This design was run with modified .lib files in place of the original ASAP7 PDK's. Gate delays, capacitances and power were changed (see the excerpt below), so these are not the results of the original ASAP7. The PDK's .lef, .gds and wire RC files are unchanged.

File: src/rtl/pattern_store.sv
// Pattern buffer loaded by a serial scan chain or addressed writes, read by PAT.
// Define PATTERN_STORE_SHADOW_EN to shift into a shadow chain committed in DONE.
module pattern_store #(
    parameter int DEPTH = 22,
    parameter int WIDTH = 8,
    parameter int AW    = 5
) (
    input  logic             clk,
    input  logic             rst_n,
    input  logic             scan_start,
    input  logic             sin,
    output logic             sout,
    output logic             scan_busy,
    output logic             scan_done,
    input  logic             wr_en,
    input  logic [AW-1:0]    wr_addr,
    input  logic [WIDTH-1:0] wr_data,
    output logic             wr_err,
    input  logic             rd_en,
    input  logic [AW-1:0]    rd_addr,
    output logic [WIDTH-1:0] rd_data,
    output logic             rd_valid
);

    localparam int NB = DEPTH * WIDTH;
    localparam int CW = $clog2(NB);
    localparam logic [AW:0] DEPTH_A = (AW+1)'(DEPTH);

    typedef enum logic [1:0] {
        IDLE,
        SHIFT,
        DONE
    } state_e;

    state_e           state_q, state_d;
    logic [CW-1:0]    cnt_q, cnt_d;
    logic [NB-1:0]    act_q, act_d;
    logic             wr_err_q, wr_err_d;
    logic             rd_valid_q;
    logic [WIDTH-1:0] rd_data_q, rd_word;
    logic             wr_ok;

`ifdef PATTERN_STORE_SHADOW_EN
    logic [NB-1:0]    shd_q, shd_d;
`endif

    always_comb begin
        state_d = state_q;
        cnt_d   = cnt_q;
        unique case (state_q)
            IDLE: begin
                if (scan_start) begin
                    state_d = SHIFT;
                    cnt_d   = '0;
                end
            end
            SHIFT: begin
                if (cnt_q == CW'(NB - 1)) begin
                    state_d = DONE;
                end else begin
                    cnt_d = cnt_q + CW'(1);
                end
            end
            DONE:    state_d = IDLE;
            default: state_d = IDLE;
        endcase
    end

    // The commit owns the active array in DONE, so writes lose there.
`ifdef PATTERN_STORE_SHADOW_EN
    assign wr_ok = wr_en && ({1'b0, wr_addr} < DEPTH_A) && (state_q != DONE);
`else
    assign wr_ok = wr_en && ({1'b0, wr_addr} < DEPTH_A) && (state_q == IDLE);
`endif
    assign wr_err_d = wr_en && !wr_ok;

    always_comb begin
        act_d = act_q;
`ifdef PATTERN_STORE_SHADOW_EN
        shd_d = shd_q;
        if (state_q == SHIFT) begin
            shd_d = {shd_q[NB-2:0], sin};
        end
        if (state_q == DONE) begin
            act_d = shd_q;
        end
`else
        if (state_q == SHIFT) begin
            act_d = {act_q[NB-2:0], sin};
        end
`endif
        for (int k = 0; k < DEPTH; k++) begin
            if (wr_ok && (wr_addr == AW'(k))) begin
                act_d[k*WIDTH +: WIDTH] = wr_data;
            end
        end
    end

    // Out-of-range addresses match no entry and read back as zero.
    always_comb begin
        rd_word = '0;
        for (int k = 0; k < DEPTH; k++) begin
            if (rd_addr == AW'(k)) begin
                rd_word = act_q[k*WIDTH +: WIDTH];
            end
        end
    end

    always_ff @(posedge clk or negedge rst_n) begin
        if (!rst_n) begin
            state_q    <= IDLE;
            cnt_q      <= '0;
            act_q      <= '0;
            wr_err_q   <= 1'b0;
            rd_valid_q <= 1'b0;
            rd_data_q  <= '0;
        end else begin
            state_q    <= state_d;
            cnt_q      <= cnt_d;
            act_q      <= act_d;
            wr_err_q   <= wr_err_d;
            rd_valid_q <= rd_en;
            if (rd_en) begin
                rd_data_q <= rd_word;
            end
        end
    end

`ifdef PATTERN_STORE_SHADOW_EN
    always_ff @(posedge clk or negedge rst_n) begin
        if (!rst_n) begin
            shd_q <= '0;
        end else begin
            shd_q <= shd_d;
        end
    end

    assign sout = shd_q[NB-1];
`else
    assign sout = act_q[NB-1];
`endif

    assign scan_busy = (state_q == SHIFT);
    assign scan_done = (state_q == DONE);
    assign wr_err    = wr_err_q;
    assign rd_valid  = rd_valid_q;
    assign rd_data   = rd_data_q;

endmodule
File: config.mk
export PLATFORM = asap7
export DESIGN_NAME = pattern_store
export DESIGN_NICKNAME = d
export VERILOG_FILES = /design/src/rtl/pattern_store.sv
export SDC_FILE = /design/constraint.sdc
export NUM_CORES = 1
export LEC_CHECK = 0
export BC_NLDM_LIB_FILES = /design/modified/asap7sc7p5t_AO_RVT_FF_nldm_211120.lib /design/modified/asap7sc7p5t_INVBUF_RVT_FF_nldm_220122.lib /design/modified/asap7sc7p5t_OA_RVT_FF_nldm_211120.lib /design/modified/asap7sc7p5t_SIMPLE_RVT_FF_nldm_211120.lib /design/modified/asap7sc7p5t_SEQ_RVT_FF_nldm_220123.lib
export BUFFER_PORTS_ARGS = -buffer_cell BUFx3_ASAP7_75t_R
export CELL_PAD_IN_SITES_DETAIL_PLACEMENT = 1
export CELL_PAD_IN_SITES_GLOBAL_PLACEMENT = 2
export CORE_ASPECT_RATIO = 1.75
export CORE_MARGIN = 2.5
export CORE_UTILIZATION = 40
export CORNER = BC
export CTS_CLUSTER_SIZE = 16
export DETAILED_ROUTE_END_ITERATION = 10
export PLACE_DENSITY_LB_ADDON = 0.1
export SKIP_CTS_REPAIR_TIMING = 1
export SYNTH_ARGS = -nofsm -noshare
export SYNTH_HDL_FRONTEND = slang
export SYNTH_SLANG_ARGS = --single-unit
export TNS_END_PERCENT = 10
File: constraint.sdc
# times in ps, capacitances in fF
create_clock -name clk -period 655 [get_ports clk]
set_input_delay 32.75 -clock clk [delete_from_list [all_inputs] [get_ports clk]]
set_output_delay 32.75 -clock clk [all_outputs]
set_load 1 [all_outputs]
File: asap7_excerpts/config.mk
# From asap7/config.mk (excerpt)
# A value set with ?= is a default, which the design's own settings replace.
export DONT_USE_CELLS          = *x1p*_ASAP7* *xp*_ASAP7*
export DONT_USE_CELLS          += SDF* ICG*
export PLACE_DENSITY ?= 0.60
export MIN_ROUTING_LAYER       ?= M2
export MIN_CLK_ROUTING_LAYER   ?= M4
export MAX_ROUTING_LAYER       ?= M7
File: asap7_excerpts/tech.lef
# From asap7/lef/asap7_tech_1x_201209.lef (excerpt)
LAYER M1
  TYPE ROUTING ;
  DIRECTION VERTICAL ;
  PITCH 0.036 ;
  WIDTH 0.018 ;
END M1
LAYER M2
  TYPE ROUTING ;
  DIRECTION HORIZONTAL ;
  WIDTH 0.018 ;
  PITCH 0.045 0.036 ;
END M2
LAYER M3
  TYPE ROUTING ;
  DIRECTION VERTICAL ;
  PITCH 0.036 ;
  WIDTH 0.018 ;
END M3
LAYER M4
  TYPE ROUTING ;
  DIRECTION HORIZONTAL ;
  PITCH 0.048 ;
  WIDTH 0.024 ;
END M4
LAYER M5
  TYPE ROUTING ;
  DIRECTION VERTICAL ;
  PITCH 0.048 ;
  WIDTH 0.024 ;
END M5
LAYER M6
  TYPE ROUTING ;
  DIRECTION HORIZONTAL ;
  PITCH 0.064 ;
  WIDTH 0.032 ;
END M6
LAYER M7
  TYPE ROUTING ;
  DIRECTION VERTICAL ;
  PITCH 0.064 ;
  WIDTH 0.032 ;
  TYPE ROUTING ;
  DIRECTION VERTICAL ;
END M7
# From asap7/lef/asap7sc7p5t_28_R_1x_220121a.lef (excerpt)
SITE asap7sc7p5t
  CLASS CORE ;
  SIZE 0.054 BY 0.270 ;
END asap7sc7p5t
File: asap7_excerpts/setRC.tcl
# From asap7/setRC.tcl (excerpt)
# kohm/um and fF/um, for estimates until the routed wires are extracted.
set_layer_rc -layer M2 -resistance 4.62311E-02 -capacitance 1.84542E-01
set_layer_rc -layer M3 -resistance 3.63251E-02 -capacitance 1.53955E-01
set_layer_rc -layer M4 -resistance 2.03083E-02 -capacitance 1.89434E-01
set_layer_rc -layer M5 -resistance 1.93005E-02 -capacitance 1.71593E-01
set_layer_rc -layer M6 -resistance 1.18619E-02 -capacitance 1.76146E-01
set_layer_rc -layer M7 -resistance 1.25311E-02 -capacitance 1.47030E-01
set_wire_rc -signal -resistance 3.23151E-02 -capacitance 1.73323E-01
set_wire_rc -clock -resistance 5.13971E-02 -capacitance 1.44549E-01
File: asap7_excerpts/modified/cells.lib
/* modified .lib (not the original values) */
/* Excerpt of the modified library that the flow read. Cells: for some kinds of gate, the type with
   the most total area after synthesis of the first run. Some cells of the worst setup path after
   layout of the first run are included. Delay tables are given for some arcs of that path, cut to
   the rows and columns near its slews and loads. Of an arc's conditions, only those that set its
   delay on the path are kept. Further tables are examples, with their first few index points only.
   Units and nominal conditions, the same in each file, are given once. Everything else is left out.
   */
/* /design/modified/asap7sc7p5t_AO_RVT_FF_nldm_211120.lib (modified) */
library (asap7sc7p5t_AO_RVT_FF_nldm_211120) {
  delay_model : table_lookup;
  capacitive_load_unit (1,ff);
  leakage_power_unit : "1pW";
  time_unit : "1ps";
  voltage_unit : "1V";
  input_threshold_pct_fall : 50;
  input_threshold_pct_rise : 50;
  nom_voltage : 0.77;
  output_threshold_pct_fall : 50;
  output_threshold_pct_rise : 50;
  slew_lower_threshold_pct_fall : 10;
  slew_lower_threshold_pct_rise : 10;
  slew_upper_threshold_pct_fall : 90;
  slew_upper_threshold_pct_rise : 90;
  lu_table_template (delay_template_7x7_x1) {
    variable_1 : input_net_transition;
    variable_2 : total_output_net_capacitance;
  }
  power_lut_template (power_template_7x7_x1) {
    variable_1 : input_transition_time;
    variable_2 : total_output_net_capacitance;
  }
  cell (AO221x1_ASAP7_75t_R) {
    area : 0.1458;
    pin (Y) {
      direction : output;
      function : "(A1 * A2) + (B1 * B2) + (C)";
      timing () {
        related_pin : "C";
        timing_sense : positive_unate;
        timing_type : combinational;
        when : "(A1 * !A2 * B1 * !B2)";
        cell_fall (delay_template_7x7_x1) {
          index_1 ("5, 10, 20");
          index_2 ("0.72, 1.44");
          values ( \
            "26.2231, 29.4303", \
            "27.6289, 30.8476", \
            "30.4576, 33.6673" \
          );
        }
      }
    }
    pin (A1) {
      direction : input;
      capacitance : 0.561106;
    }
    pin (A2) {
      direction : input;
      capacitance : 0.524527;
    }
    pin (B1) {
      direction : input;
      capacitance : 0.610365;
    }
    pin (B2) {
      direction : input;
      capacitance : 0.575217;
    }
    pin (C) {
      direction : input;
      capacitance : 0.571821;
    }
  }
  cell (AO32x1_ASAP7_75t_R) {
    area : 0.11664;
    leakage_power () {
      value : 91.5857;
    }
    pin (Y) {
      direction : output;
      function : "(A1 * A2 * A3) + (B1 * B2)";
      internal_power () {
        related_pin : "B2";
        when : "(!A1 * !A2 * !A3 * B1)";
        rise_power (power_template_7x7_x1) {
          index_1 ("5, 10");
          index_2 ("0.72, 1.44, 2.88");
          values ( \
            "0.11321, 0.117329, 0.122003", \
            "0.109989, 0.113819, 0.118457" \
          );
        }
      }
    }
    pin (A1) {
      direction : input;
      capacitance : 0.594848;
    }
    pin (A2) {
      direction : input;
      capacitance : 0.502619;
    }
    pin (A3) {
      direction : input;
      capacitance : 0.553669;
    }
    pin (B1) {
      direction : input;
      capacitance : 0.519923;
    }
    pin (B2) {
      direction : input;
      capacitance : 0.474105;
    }
  }
}
/* /design/modified/asap7sc7p5t_INVBUF_RVT_FF_nldm_220122.lib (modified) */
library (asap7sc7p5t_INVBUF_RVT_FF_nldm_211120) {
  lu_table_template (delay_template_7x7_x1) {
    variable_1 : input_net_transition;
    variable_2 : total_output_net_capacitance;
  }
  cell (BUFx2_ASAP7_75t_R) {
    area : 0.0729;
    leakage_power () {
      value : 135.687;
    }
    pin (Y) {
      direction : output;
      function : "A";
      timing () {
        related_pin : "A";
        timing_sense : positive_unate;
        timing_type : combinational;
        cell_rise (delay_template_7x7_x1) {
          index_1 ("5, 10, 20");
          index_2 ("1.44, 2.88");
          values ( \
            "13.0897, 15.4487", \
            "14.6625, 17.0155", \
            "17.4499, 19.7882" \
          );
        }
      }
    }
    pin (A) {
      direction : input;
      capacitance : 0.623205;
    }
  }
  cell (INVx1_ASAP7_75t_R) {
    area : 0.04374;
    leakage_power () {
      value : 40.1179;
    }
    pin (Y) {
      direction : output;
      function : "!A";
      timing () {
        related_pin : "A";
        timing_sense : negative_unate;
        timing_type : combinational;
        cell_rise (delay_template_7x7_x1) {
          index_1 ("5, 10, 20");
          index_2 ("0.72, 1.44");
          values ( \
            "4.22141, 5.82654", \
            "5.42272, 7.19338", \
            "7.1228, 9.47477" \
          );
        }
      }
    }
    pin (A) {
      direction : input;
      capacitance : 0.526461;
    }
  }
}
/* /design/modified/asap7sc7p5t_OA_RVT_FF_nldm_211120.lib (modified) */
library (asap7sc7p5t_OA_RVT_FF_nldm_211120) {
  lu_table_template (delay_template_7x7_x1) {
    variable_1 : input_net_transition;
    variable_2 : total_output_net_capacitance;
  }
  cell (OA21x2_ASAP7_75t_R) {
    area : 0.10206;
    leakage_power () {
      value : 136.152;
    }
    pin (Y) {
      direction : output;
      function : "(A1 * B) + (A2 * B)";
      timing () {
        related_pin : "A1";
        timing_sense : positive_unate;
        timing_type : combinational;
        cell_rise (delay_template_7x7_x1) {
          index_1 ("5, 10, 20");
          index_2 ("1.44, 2.88, 5.76");
          values ( \
            "19.7251, 22.9166, 28.3834", \
            "21.5682, 24.7605, 30.223", \
            "25.102, 28.2614, 33.7127" \
          );
        }
      }
    }
    pin (A1) {
      direction : input;
      capacitance : 0.661642;
    }
    pin (A2) {
      direction : input;
      capacitance : 0.693884;
    }
    pin (B) {
      direction : input;
      capacitance : 0.680863;
    }
  }
}
/* /design/modified/asap7sc7p5t_SIMPLE_RVT_FF_nldm_211120.lib (modified) */
library (asap7sc7p5t_SIMPLE_RVT_FF_nldm_250407) {
  lu_table_template (delay_template_7x7) {
    variable_1 : input_net_transition;
    variable_2 : total_output_net_capacitance;
  }
  power_lut_template (power_template_7x7) {
    variable_1 : input_transition_time;
    variable_2 : total_output_net_capacitance;
  }
  cell (AND3x1_ASAP7_75t_R) {
    area : 0.08748;
    cell_leakage_power : 68.9961;
    leakage_power () {
      value : 68.9961;
    }
    pin (Y) {
      direction : output;
      function : "(A * B * C)";
      timing () {
        related_pin : "A";
        timing_sense : positive_unate;
        timing_type : combinational;
        cell_rise (delay_template_7x7) {
          index_1 ("40, 80, 160, 320");
          index_2 ("1.44, 2.88, 5.76");
          values ( \
            "32.8816, 38.6879, 49.056", \
            "39.0558, 44.8009, 55.1369", \
            "47.8605, 53.72, 64.041", \
            "60.3561, 66.6256, 77.2157" \
          );
        }
      }
    }
    pin (A) {
      direction : input;
      capacitance : 0.712121;
    }
    pin (B) {
      direction : input;
      capacitance : 0.667567;
    }
    pin (C) {
      direction : input;
      capacitance : 0.703505;
    }
  }
  cell (AND4x1_ASAP7_75t_R) {
    area : 0.10206;
    pin (Y) {
      direction : output;
      function : "(A * B * C * D)";
      timing () {
        related_pin : "D";
        timing_sense : positive_unate;
        timing_type : combinational;
        cell_rise (delay_template_7x7) {
          index_1 ("20, 40, 80");
          index_2 ("11.52, 23.04");
          values ( \
            "69.6314, 108.141", \
            "71.826, 110.333", \
            "75.0018, 113.694" \
          );
        }
      }
    }
    pin (A) {
      direction : input;
      capacitance : 0.716773;
    }
    pin (B) {
      direction : input;
      capacitance : 0.669106;
    }
    pin (C) {
      direction : input;
      capacitance : 0.667201;
    }
    pin (D) {
      direction : input;
      capacitance : 0.686761;
    }
  }
  cell (NAND2x1_ASAP7_75t_R) {
    area : 0.08748;
    cell_leakage_power : 90.5483;
    leakage_power () {
      value : 90.5483;
    }
    pin (Y) {
      direction : output;
      function : "(!A) + (!B)";
      timing () {
        related_pin : "A";
        timing_sense : negative_unate;
        timing_type : combinational;
        cell_rise (delay_template_7x7) {
          index_1 ("5, 10");
          index_2 ("0.72, 1.44, 2.88");
          values ( \
            "8.37534, 10.5378, 14.7412", \
            "10.1455, 12.3209, 16.5529" \
          );
        }
      }
    }
    pin (A) {
      direction : input;
      capacitance : 1.10056;
    }
    pin (B) {
      direction : input;
      capacitance : 1.10216;
    }
  }
  cell (NOR2x1_ASAP7_75t_R) {
    area : 0.08748;
    cell_leakage_power : 46.3316;
    leakage_power () {
      value : 46.3316;
    }
    pin (Y) {
      direction : output;
      function : "(!A * !B)";
      timing () {
        related_pin : "B";
        timing_sense : negative_unate;
        timing_type : combinational;
        cell_fall (delay_template_7x7) {
          index_1 ("10, 20, 40");
          index_2 ("0.72, 1.44, 2.88");
          values ( \
            "5.24937, 6.71352, 9.30861", \
            "6.51961, 8.45561, 11.5516", \
            "8.22599, 10.7425, 14.8055" \
          );
        }
      }
      internal_power () {
        related_pin : "B";
        rise_power (power_template_7x7) {
          index_1 ("5, 10, 20");
          index_2 ("0.72, 1.44");
          values ( \
            "0.588605, 0.602207", \
            "0.573481, 0.584762", \
            "0.570809, 0.576532" \
          );
        }
      }
    }
    pin (A) {
      direction : input;
      capacitance : 0.838869;
    }
    pin (B) {
      direction : input;
      capacitance : 0.850226;
    }
  }
  cell (OR2x2_ASAP7_75t_R) {
    area : 0.08748;
    pin (Y) {
      direction : output;
      function : "(A) + (B)";
      timing () {
        related_pin : "B";
        timing_sense : positive_unate;
        timing_type : combinational;
        cell_rise (delay_template_7x7) {
          index_1 ("40, 80, 160");
          index_2 ("5.76, 11.52");
          values ( \
            "29.1529, 37.2491", \
            "34.5833, 42.6577", \
            "41.7558, 49.8809" \
          );
        }
      }
    }
    pin (A) {
      direction : input;
      capacitance : 0.533931;
    }
    pin (B) {
      direction : input;
      capacitance : 0.531999;
    }
  }
  cell (OR3x1_ASAP7_75t_R) {
    area : 0.08748;
    cell_leakage_power : 102.657;
    leakage_power () {
      value : 102.657;
    }
    pin (Y) {
      direction : output;
      function : "(A) + (B) + (C)";
    }
    pin (A) {
      direction : input;
      capacitance : 0.607936;
    }
    pin (B) {
      direction : input;
      capacitance : 0.570264;
    }
    pin (C) {
      direction : input;
      capacitance : 0.601029;
    }
  }
  cell (TIEHIx1_ASAP7_75t_R) {
    area : 0.04374;
    cell_leakage_power : 0.691877;
    leakage_power () {
      value : 0.691877;
    }
    pin (H) {
      direction : output;
      function : "1";
    }
  }
  cell (XNOR2x2_ASAP7_75t_R) {
    area : 0.16038;
    cell_leakage_power : 129.667;
    leakage_power () {
      value : 129.667;
    }
    pin (Y) {
      direction : output;
      function : "(A * B) + (!A * !B)";
      timing () {
        related_pin : "A";
        timing_sense : non_unate;
        timing_type : combinational;
        cell_rise (delay_template_7x7) {
          index_1 ("5, 10");
          index_2 ("1.44, 2.88, 5.76");
          values ( \
            "21.3574, 23.6928, 27.8857", \
            "22.5474, 24.8884, 29.0771" \
          );
        }
      }
    }
    pin (A) {
      direction : input;
      capacitance : 1.23375;
    }
    pin (B) {
      direction : input;
      capacitance : 1.15635;
    }
  }
}
/* /design/modified/asap7sc7p5t_SEQ_RVT_FF_nldm_220123.lib (modified) */
library (asap7sc7p5t_SEQ_RVT_FF_nldm_220123) {
  lu_table_template (delay_template_7x7) {
    variable_1 : input_net_transition;
    variable_2 : total_output_net_capacitance;
  }
  power_lut_template (passive_power_template_7x1) {
    variable_1 : input_transition_time;
  }
  cell (DFFASRHQNx1_ASAP7_75t_R) {
    area : 0.37908;
    leakage_power () {
      value : 247.872;
    }
    pin (QN) {
      direction : output;
      function : "IQN";
      timing () {
        related_pin : "CLK";
        timing_sense : non_unate;
        timing_type : rising_edge;
        cell_rise (delay_template_7x7) {
          index_1 ("10, 20");
          index_2 ("5.76, 11.52, 23.04");
          values ( \
            "38.5313, 49.5863, 70.1671", \
            "40.3475, 51.3983, 71.9794" \
          );
        }
      }
    }
    pin (CLK) {
      direction : input;
      capacitance : 0.548436;
      internal_power () {
        when : "(!D * !RESETN * !SETN * !QN)";
        rise_power (passive_power_template_7x1) {
          index_1 ("5, 10");
          values ( \
            "0.371295, 0.365923" \
          );
        }
      }
    }
    pin (D) {
      direction : input;
      capacitance : 0.679538;
    }
    pin (RESETN) {
      direction : input;
      capacitance : 0.875171;
    }
    pin (SETN) {
      direction : input;
      capacitance : 1.26926;
    }
    ff (IQN,IQNN) {
      clear : "!SETN";
      clocked_on : "CLK";
      next_state : "!D";
      preset : "!RESETN";
    }
  }
}
(results with the modified .lib)
[Word-level counts from Yosys, hierarchy flattened]
Cells that the tools add are included.
Word-level totals
  bits in registers: 196
  latch bits: 0
  RAM bits: 0
  ROM bits: 0
  input bits: 24
  output and inout bits: 13
  memories kept: 0
Operators by class
  add/sub/neg operators: 1
  multipliers: 0
  divide/modulo/power cells: 0
  $lt $le $gt $ge: 1
  equal/unequal tests: 48
  shift operators: 0
  muxes and demuxes: 51
  bitwise operators: 0
  reductions and logical operators: 54
Operators by type and width (number)
  2-to-1 mux 8 bit: 46
  2-to-1 mux 176 bit: 1
  equality test 5 x 4 -> 1 bit, second input constant: 16
  equality test 5 bit, second input constant: 12
  nonzero test 2 bit: 23
  equality test 5 x 3 -> 1 bit, second input constant: 8
  logical AND 1 bit: 25
  equality test 5 x 2 -> 1 bit, second input constant: 4
  one-hot mux 8 bit (2 select lines): 1
  equality test 5 x 1 -> 1 bit, second input constant: 2
  zero test 5 bit: 2
  adder 8 x 1 -> 8 bit, second input constant: 1
  equality test 8 bit, second input constant: 1
  less-than comparator 5 bit, second input constant: 1
  2-to-1 mux 2 bit: 2
  inequality test 2 bit, second input constant: 2
  one-hot mux 2 bit (2 select lines): 1
  AND reduction 3 bit: 1
  equality test 2 x 1 -> 1 bit, second input constant: 1
  equality test 2 bit, second input constant: 1
  zero test 2 bit: 1
  inequality test 2 x 1 -> 1 bit, second input constant: 1
  AND reduction 2 bit: 1
  zero test 1 bit: 1

[Longest topological paths before layout]
Gate-level depths: netlist of the first run.
  depth in word-level cells: 23
  mapped depth: 10

[Worst setup path after synthesis of the first run]
Ideal clock, no wire load.
  path type: input to register
  start point: input port rd_addr[4]
  end point: register rd_data_q[7], in the netlist rd_data[7]
  setup time: 10.5 ps
  arrival: 264.3 ps
  required time: 644.5 ps
  slack: 380.3 ps
  cell stages on the path: 10
  path buffers: 2
  cells stage by stage: BUFx6f > OR4x2 > BUFx6f > OR3x1 > OA211x2 > OA211x2 > OA222x2 > AO21x1 > AO21x1 > AOI22x1
Between the ends
  word-level cells in the longest chain between the ends: 23
  elaborated cells on any way between the ends: 44
  those cells by class: 21 x eq/ne; 22 x mux; 1 x reduce/logical
Ends and longest elaborated chain
  start: declaration: RTL line 20  | input logic [AW-1:0] rd_addr,
  zero test 5 bit: RTL line 103  | if (rd_addr == AW'(k)) begin
  2-to-1 mux 8 bit (21 in series): RTL line 103
  2-to-1 mux 8 bit *: RTL line 103
  end signal: assignment: RTL line 124  | rd_data_q <= rd_word;
  end: declaration: RTL line 40  | logic [WIDTH-1:0] rd_data_q, rd_word;
Every way passes the cells marked *; elsewhere a longest branch is shown, timed or not.
A chain may end at the register's enable or synchronous reset.

[Worst setup path after layout of the first run]
  start point: register state_q[1]
  end point: register act_q[125]
Between the ends
  word-level cells in the longest chain between the ends: 4
  elaborated cells on any way between the ends: 6
  those cells by class: 1 x eq/ne; 1 x mux; 4 x reduce/logical
Ends and longest elaborated chain
  start: declaration: RTL line 35  | state_e state_q, state_d;
  start signal: assignment: RTL line 118  | state_q <= state_d;
  zero test 2 bit: RTL line 73  | assign wr_ok = wr_en && ({1'b0, wr_addr} < DEPTH_A) && (state_q == IDLE);
  logical AND 1 bit: RTL line 73
  logical AND 1 bit: RTL line 93  | if (wr_ok && (wr_addr == AW'(k))) begin
  2-to-1 mux 8 bit / nonzero test 2 bit (equally long branches)
  end signal: assignment: RTL line 120  | act_q <= act_d;
  end: declaration: RTL line 37  | logic [NB-1:0] act_q, act_d;
Several ways; a longest one is shown, not always the timed one.

[Cells and area after synthesis of the first run, for the excerpt's cell types]
Cells by type
  DFFASRHQNx1: number 196, total area 74.300 sq um
  AO32x1: number 109, total area 12.714 sq um
  AO221x1: number 87, total area 12.685 sq um
  NOR2x1: number 98, total area 8.573 sq um
  INVx1: number 191, total area 8.354 sq um
  BUFx2: number 79, total area 5.759 sq um
  AND3x1: number 36, total area 3.149 sq um
  OA21x2: number 30, total area 3.062 sq um
  OR3x1: number 18, total area 1.575 sq um
  NAND2x1: number 13, total area 1.137 sq um
  OR2x2: number 13, total area 1.137 sq um
  AND4x1: number 9, total area 0.919 sq um
  XNOR2x2: number 2, total area 0.321 sq um
  TIEHIx1: number 1, total area 0.044 sq um
  other types (21): number 263, total area 28.606 sq um
  total: number 1145, total area 162.334 sq um

[Cell delays on the worst setup path of the routed design of the first run]
Loads are pin plus wire capacitance. Wire resistance can move a delay away from a plain table lookup.
Start of the path
  path type: register to register
  launch clock arrival: 65.2 ps
Arc by arc
  DFFASRHQNx1: timing arc CLK -> QN, edge in and out rise -> rise, input wire delay 0.0 ps, input transition 14.4 ps, fanout 24, load capacitance 19.59 fF, arc delay 61.8 ps
  AND3x1: timing arc A -> Y, edge in and out rise -> rise, input wire delay 1.1 ps, input transition 89.0 ps, fanout 5, load capacitance 4.26 fF, arc delay 50.6 ps
  AND4x1: timing arc D -> Y, edge in and out rise -> rise, input wire delay 0.4 ps, input transition 39.8 ps, fanout 16, load capacitance 13.07 fF, arc delay 76.0 ps
  AND3x1: timing arc C -> Y, edge in and out rise -> rise, input wire delay 2.7 ps, input transition 109.0 ps, fanout 9, load capacitance 7.79 fF, arc delay 56.7 ps
  OR2x2: timing arc B -> Y, edge in and out rise -> rise, input wire delay 3.4 ps, input transition 68.9 ps, fanout 8, load capacitance 7.92 fF, arc delay 35.6 ps
  NOR2x1: timing arc B -> Y, edge in and out rise -> fall, input wire delay 1.2 ps, input transition 29.8 ps, fanout 1, load capacitance 0.78 fF, arc delay 7.5 ps
  AO221x1: timing arc C -> Y, edge in and out fall -> fall, input wire delay 0.1 ps, input transition 8.2 ps, fanout 1, load capacitance 0.75 fF, arc delay 27.2 ps
End of the path
  arrival: 389.5 ps
  required time: 714.0 ps
  slack: 324.5 ps

(results with the modified .lib)
==> results of run 1 <==
cells in the mapped netlist, types with 17 or more instances:
| master | n |
|---|---|
| AND3x1 | 36 |
| AO221x1 | 87 |
| AND2x2 | 24 |
| NOR2x1 | 98 |
| INVx1 | 191 |
| OA21x2 | 30 |
| DFFASRHQNx1 | 196 |
| AO21x1 | 133 |
| OA222x2 | 17 |
| AO32x1 | 109 |
| BUFx2 | 79 |
| OR3x1 | 18 |
per-stage QoR:
stage | hold WS, ps | cells | total power [mW]
after detailed placement | 29.42 | 1495 | 1.608
after floorplan | 21.42 | 1340 | 1.474
final | 0.6790 | 1536 | 2.182
after global placement | 29.15 | 1495 | 1.603
after CTS | -27.56 | 1527 | 2.183
after global routing | 0.9169 | 1536 | 2.240
power by group through the flow:
stage               Clock [mW]  Sequential, mW  Combinational [mW]
detailed placement           0           0.938               0.669
finish                   0.579           0.928               0.675
floorplan                    0           0.879               0.595
CTS                      0.582           0.930               0.671
global placement             0           0.940               0.663
global route             0.595           0.938               0.706
logic make-up after synthesis:
kind of cell,Yosys count
other cells,1
compound gates,437
xor+xnor,2
buf+inv,274
flops,196
simple gates,235
sequential cells by signal (all words and copies together), names as in the netlist:
signal,flops
state_q,2
wr_err,1
rd_data,8
rd_valid,1
cnt_q,8
act_q,176
worst paths after layout:
| check | start | to | slack, ps | cells after the start |
|---|---|---|---|---|
| max | state_q[1]$_DFFE_PN0P_ | act_q[125]$_DFFE_PN0P_ | 324 | 6 |
| min | rst_n | act_q[100]$_DFFE_PN0P_ | 0.7 | 2 |
| max reg2reg | state_q[1]$_DFFE_PN0P_ | act_q[125]$_DFFE_PN0P_ | 324 | 6 |
| min reg2reg | rd_data[6]$_DFFE_PN0P_ | rd_data[6]$_DFFE_PN0P_ | 29 | 1 |
| max in group asynchronous | rst_n | act_q[149]$_DFFE_PN0P_ | 507 | 3 |
| min in group clk | rd_en | rd_valid$_DFF_PN0_ | 5 | 3 |
cells in the final DEF, fill, tap and decap left out, drive strengths merged:
cell type and count:
INV 194, OR3 26, OA211 16, AO32 109, OA22 8, AOI211 11
OA21 30, XNOR2 2, OR4 10, AO221 89, AO21 133, CKINVDC 8
AO31 1, AOI221 1, AND2 24, AND3 36, AO22 3, OAI21 9
NOR3 1, DFFASRHQN 196, OR2 14, NOR2 98, AOI22 7, OA222 17
AND4 9, AOI21 3, TIEHI 196, OR5 4, BUF 74, NAND2 13
layout make-up:
class / count / area [um2]
tap: 194 / 5.657
sequential: 196 / 74.30
timing repair buffer: 53 / 4.636
clock inverter: 11 / 3.222
fill: 2575 / 212.8
multi-input combinational: 674 / 73.29
tie: 196 / 8.573
inverter: 191 / 8.369
clock buffer: 21 / 6.590
per-layer routing:
layer	vias up	track usage [%]
M1	4388	-
M2	7516	17.50
M3	803	22.55
M4	94	1.741
M5	0	2.092
M6	0	0
M7	-	0
==> flow_summary.json, run 1 <==
{
  "ys.flop_type": "DFFASRHQNx1",
  "synth_compound_area_share_pct": 31.79,
  "arrival_ps": 390,
  "synth_area_um2": 162.3,
  "path_class": "flop to flop",
  "pre_cts_ws_ps": 334.7,
  "drt_pre_antenna_iters": 4,
  "swShare_pct": 34.86,
  "overflow": 0,
  "die_h_um": 31.65,
  "synth_area_leaders": "DFFASRHQNx1 46%, AO32x1 7.8%, AO221x1 7.8%",
  "wirelength_um": 5069,
  "antenna_cells": 0,
  "min_path_type": "primary input to asynchronous set/reset pin",
  "syn_to_final_growth_pct": 13.74,
  "cts_max_path_buffers": 2,
  "drtIter0Drc": 570,
  "grtUsageTotal_pct": 9.217,
  "finalSetupViolations": 0,
  "clkPwrFrac_pct": 26.5,
  "syn_inst": 1145,
  "cp_data_required_time_ps": 714,
  "drc_errors": 0,
  "wl_m2_um": 1604,
  "start_util_pct": 40.85,
  "ir_worst_vdd_mv": 3.618,
  "syn_area_per_cell_um2": 0.1418,
  "worst_slack_ps": 324.5,
  "synth_xor_area_share_pct": 0.1976,
  "cts_root_buf": "BUFx8",
  "p_int_mw": 1.421,
  "gp_congestion": 0.5988,
  "routedWlPerCell_um": 3.300,
  "highest_layer": "M5",
  "cp_common_cell": "AND3x1",
  "seqPwrFrac_pct": 42.5,
  "slowest_stage": "AND4x1",
  "dpl.hpwl_um": 3588,
  "cellLeakagePower_nw": 102.1,
  "synth_comb_area_leader": "compound AO/OA/AOI/OAI gates",
  "utilization_pct": 46.46,
  "vias": 12800,
  "ys_ff_latch": 196,
  "clk_pin_slew_ps": 15,
  "m4_wirelength_um": 366,
  "violations": "slew limit",
  "max_freq_mhz": 3025,
  "status": "finished with violations",
  "period_needed_ps": 330.5,
  "max-cap-violations": 0,
  "yosysWarnings": 1,
  "yosysSeqAreaShare_pct": 45.77,
  "route.m3.wl_um": 2946,
  "cts_made_buffers": 17,
  "comb_power_share_pct": 30.9,
  "cts_tree": "done",
  "postLayoutCellArea_um2": 184.6,
  "synthAdderAreaFrac_pct": 0,
  "critPathMaxStageDelay_ps": 76,
  "drv_slew": 10,
  "coreArea_um2": 397.4,
  "io_buffers": 36,
  "clock_latency_ps": 70,
  "netlist.top_cell.by_area": "DFFASRHQNx1",
  "fin_setup_tns_ps": 0,
  "finClkSkew_ps": 9.840,
  "hold_viol": 0,
  "die_area_um2": 640.2,
  "cp.buffers_inverters": 0,
  "rows": 97,
  "grt_pass1_wl_um": 7220,
  "path_cells": "AND3x1, AND4x1, AND3x1, OR2x2, NOR2x1, AO221x1",
  "tightest_slew_ps": 324.3,
  "synth_top_area_share_pct": 45.77,
  "layout.nets": 1353,
  "cts.sinks": 196,
  "ant_nets": 0,
  "cp_max_fo": 24,
  "power_density_mw_per_mm2": 11820,
  "grt_pass1_vias": 11460,
  "die_w_um": 20.23,
  "startpoint_type": "flop",
  "pin_count": 37,
  "endpoint_kind": "flop",
  "htreeDepth": 4,
  "relSlewSlack_pct": -1.348,
  "vias_per_cell": 8.334,
  "synthSimpleGateAreaFrac_pct": 13.17,
  "rsz0062_at_grt": "no",
  "drive_above_1_share_pct": 15.65,
  "cp_top_family": "simple AND/OR/NAND/NOR gates",
  "synthArstFlopShare_pct": 100.0,
  "fin_crit_sh_pct": 50.46,
  "ys_types": 35,
  "switchingPower_uw": 760.6,
  "post_dp_cell_area_um2": 174.2,
  "grt_max_degree": 100
}
Power figures use the tool's default switching activity.
==> inputs of run 2 (changes only) <==
- clock period: 655 -> 330 ps (I/O delays scaled with it)
(results with the modified .lib)
==> flow_summary.json, run 2 (synthesized netlist as in run 1, its figures left out) <==
{
  "rows": 97,
  "fin_crit_sh_pct": 83.66,
  "cp_max_fo": 10,
  "grt_max_degree": 93,
  "finClkSkew_ps": 10.84,
  "whs_path_depth": 2,
  "cp_data_required_time_ps": 390,
  "clock_latency_ps": 70,
  "cts_max_path_buffers": 2,
  "drive_above_1_share_pct": 16.70,
  "post_dp_cell_area_um2": 175.0,
  "drc_errors": 0,
  "grt_pass1_vias": 11590,
  "power_density_mw_per_mm2": 23140,
  "max_freq_mhz": 3622,
  "relSlewSlack_pct": 26.47,
  "crit-reg2reg-launch": "state_q[0]$_DFFE_PN0P_",
  "overflow": 0,
  "multiInputGateArea_um2": 73.29,
  "die_area_um2": 640.2,
  "drv_slew": 0,
  "grtUsageTotal_pct": 9.314,
  "wirelength_um": 5095,
  "tightest_slew_ps": 235.3,
  "largest_register_ffs": 176,
  "cts_tree": "done",
  "ir_worst_vdd_mv": 6.534,
  "postLayoutCellArea_um2": 185.6,
  "vias_per_cell": 8.262,
  "startpoint_type": "flop",
  "drt_pre_antenna_iters": 4,
  "worstRegToRegCells": 6,
  "period_needed_ps": 276.1,
  "clk_pin_slew_ps": 20,
  "utilization_pct": 46.69,
  "hold_viol": 0,
  "comb_power_share_pct": 31.5,
  "grt_pass1_wl_um": 7287,
  "layout_common_cells": "196 x DFFASRHQNx1, 196 x TIEHIx1, 190 x INVx1, 133 x AO21x1, 109 x AO32x1",
  "die_h_um": 31.65,
  "gp_congestion": 0.6149,
  "top_register": "act_q",
  "dpl.hpwl_um": 3594,
  "min_path_type": "primary input to flop",
  "vias": 12830,
  "rsz0062_at_grt": "no",
  "seqPwrFrac_pct": 43.0,
  "ant_nets": 0,
  "arrival_ps": 337,
  "cts_root_buf": "BUFx8",
  "htreeDepth": 4,
  "antenna_cells": 0,
  "switchingPower_mw": 1.502,
  "worst_slack_ps": 53.93,
  "routedWlPerCell_um": 3.281,
  "die_w_um": 20.23,
  "swShare_pct": 34.97,
  "cts.sinks": 196,
  "drtIter0Drc": 503,
  "fillCellCount": 2533,
  "fin_setup_tns_ps": 0,
  "p_int_mw": 2.792,
  "max-cap-violations": 0,
  "pin_count": 37,
  "endpoint_kind": "flop",
  "path_class": "flop to flop",
  "status": "finished clean",
  "endpoint": "act_q[8]$_DFFE_PN0P_",
  "syn_to_final_growth_pct": 14.31,
  "clkPwrFrac_pct": 25.5,
  "layout.nets": 1370,
  "cellLeakagePower_nw": 103.8,
  "finalSetupViolations": 0,
  "io_buffers": 36,
  "ff_latch_area_um2": 74.30,
  "start_util_pct": 40.85,
  "worstReg2RegEnd": "act_q[8]$_DFFE_PN0P_",
  "cts_made_buffers": 17,
  "rrSetupSlack_ps": 54,
  "coreArea_um2": 397.4,
  "startpoint": "state_q[0]$_DFFE_PN0P_",
  "pre_cts_ws_ps": 48.61
}
## run 2: changes by cell type in the layout (fill, tap and decap cells not counted), moves of 2 or more
cell,before,now
BUFx2,9,19
BUFx6f,2,6
BUFx3,41,44
INVx3,1,3
## run 2: stage by stage
stage	power [mW]	hold slack, ps	cells
floorplan	2.925	5.175	1340
global placement	3.194	27.10	1502
detailed placement	3.203	27.08	1502
CTS	4.295	-41.79	1534
global route	4.413	0.2841	1553
finish	4.294	2.011	1553
## run 2: worst max-delay path: stages, from the launching register on
cell and delay, ps:
DFFASRHQNx1 32, AND3x1 42, AND2x2 39, AND3x1 37, AND3x1 53, NOR2x1 26, AO221x1 33
## run 2: worst min-delay path by stage
| stage | start | end | slack (ps) |
|---|---|---|---|
| after floorplan | rst_n | act_q[0]$_DFFE_PN0P_ | 5 |
| after global placement | rd_en | rd_valid$_DFF_PN0_ | 27 |
| after detailed placement | rd_en | rd_valid$_DFF_PN0_ | 27 |
| after CTS | rd_en | rd_valid$_DFF_PN0_ | -42 |
| after global routing | wr_data[4] | act_q[164]$_DFFE_PN0P_ | 0.3 |
| final | wr_data[2] | act_q[162]$_DFFE_PN0P_ | 2 |
## run 2: cell type report
type / instances / area share [%]
multi-input combinational: 674 / 39.50
tie: 196 / 4.620
clock buffer: 20 / 3.379
clock inverter: 12 / 1.556
inverter: 191 / 4.510
tap: 194 / 3.049
timing repair buffer: 70 / 3.347
sequential: 196 / 40.04
## run 2: power groups by stage
stage          registers, mW  clock network, mW  logic, mW
2_1_floorplan           1.74                  0       1.18
3_3_place_gp            1.88                  0       1.32
3_5_place_dp            1.87                  0       1.33
4_1_cts                 1.85               1.10       1.34
5_1_grt                 1.87               1.13       1.42
6_report                1.85               1.10       1.35
## run 2: routing by layer
layer | global-route usage [%] | wire length, um | up-vias
M5 | 2.393 | 139 | 0
M3 | 21.86 | 2895 | 744
M7 | 0 | 0 | -
M4 | 1.802 | 378 | 68
M2 | 18.52 | 1681 | 7597
M6 | 0 | 0 | 0
M1 | - | - | 4422
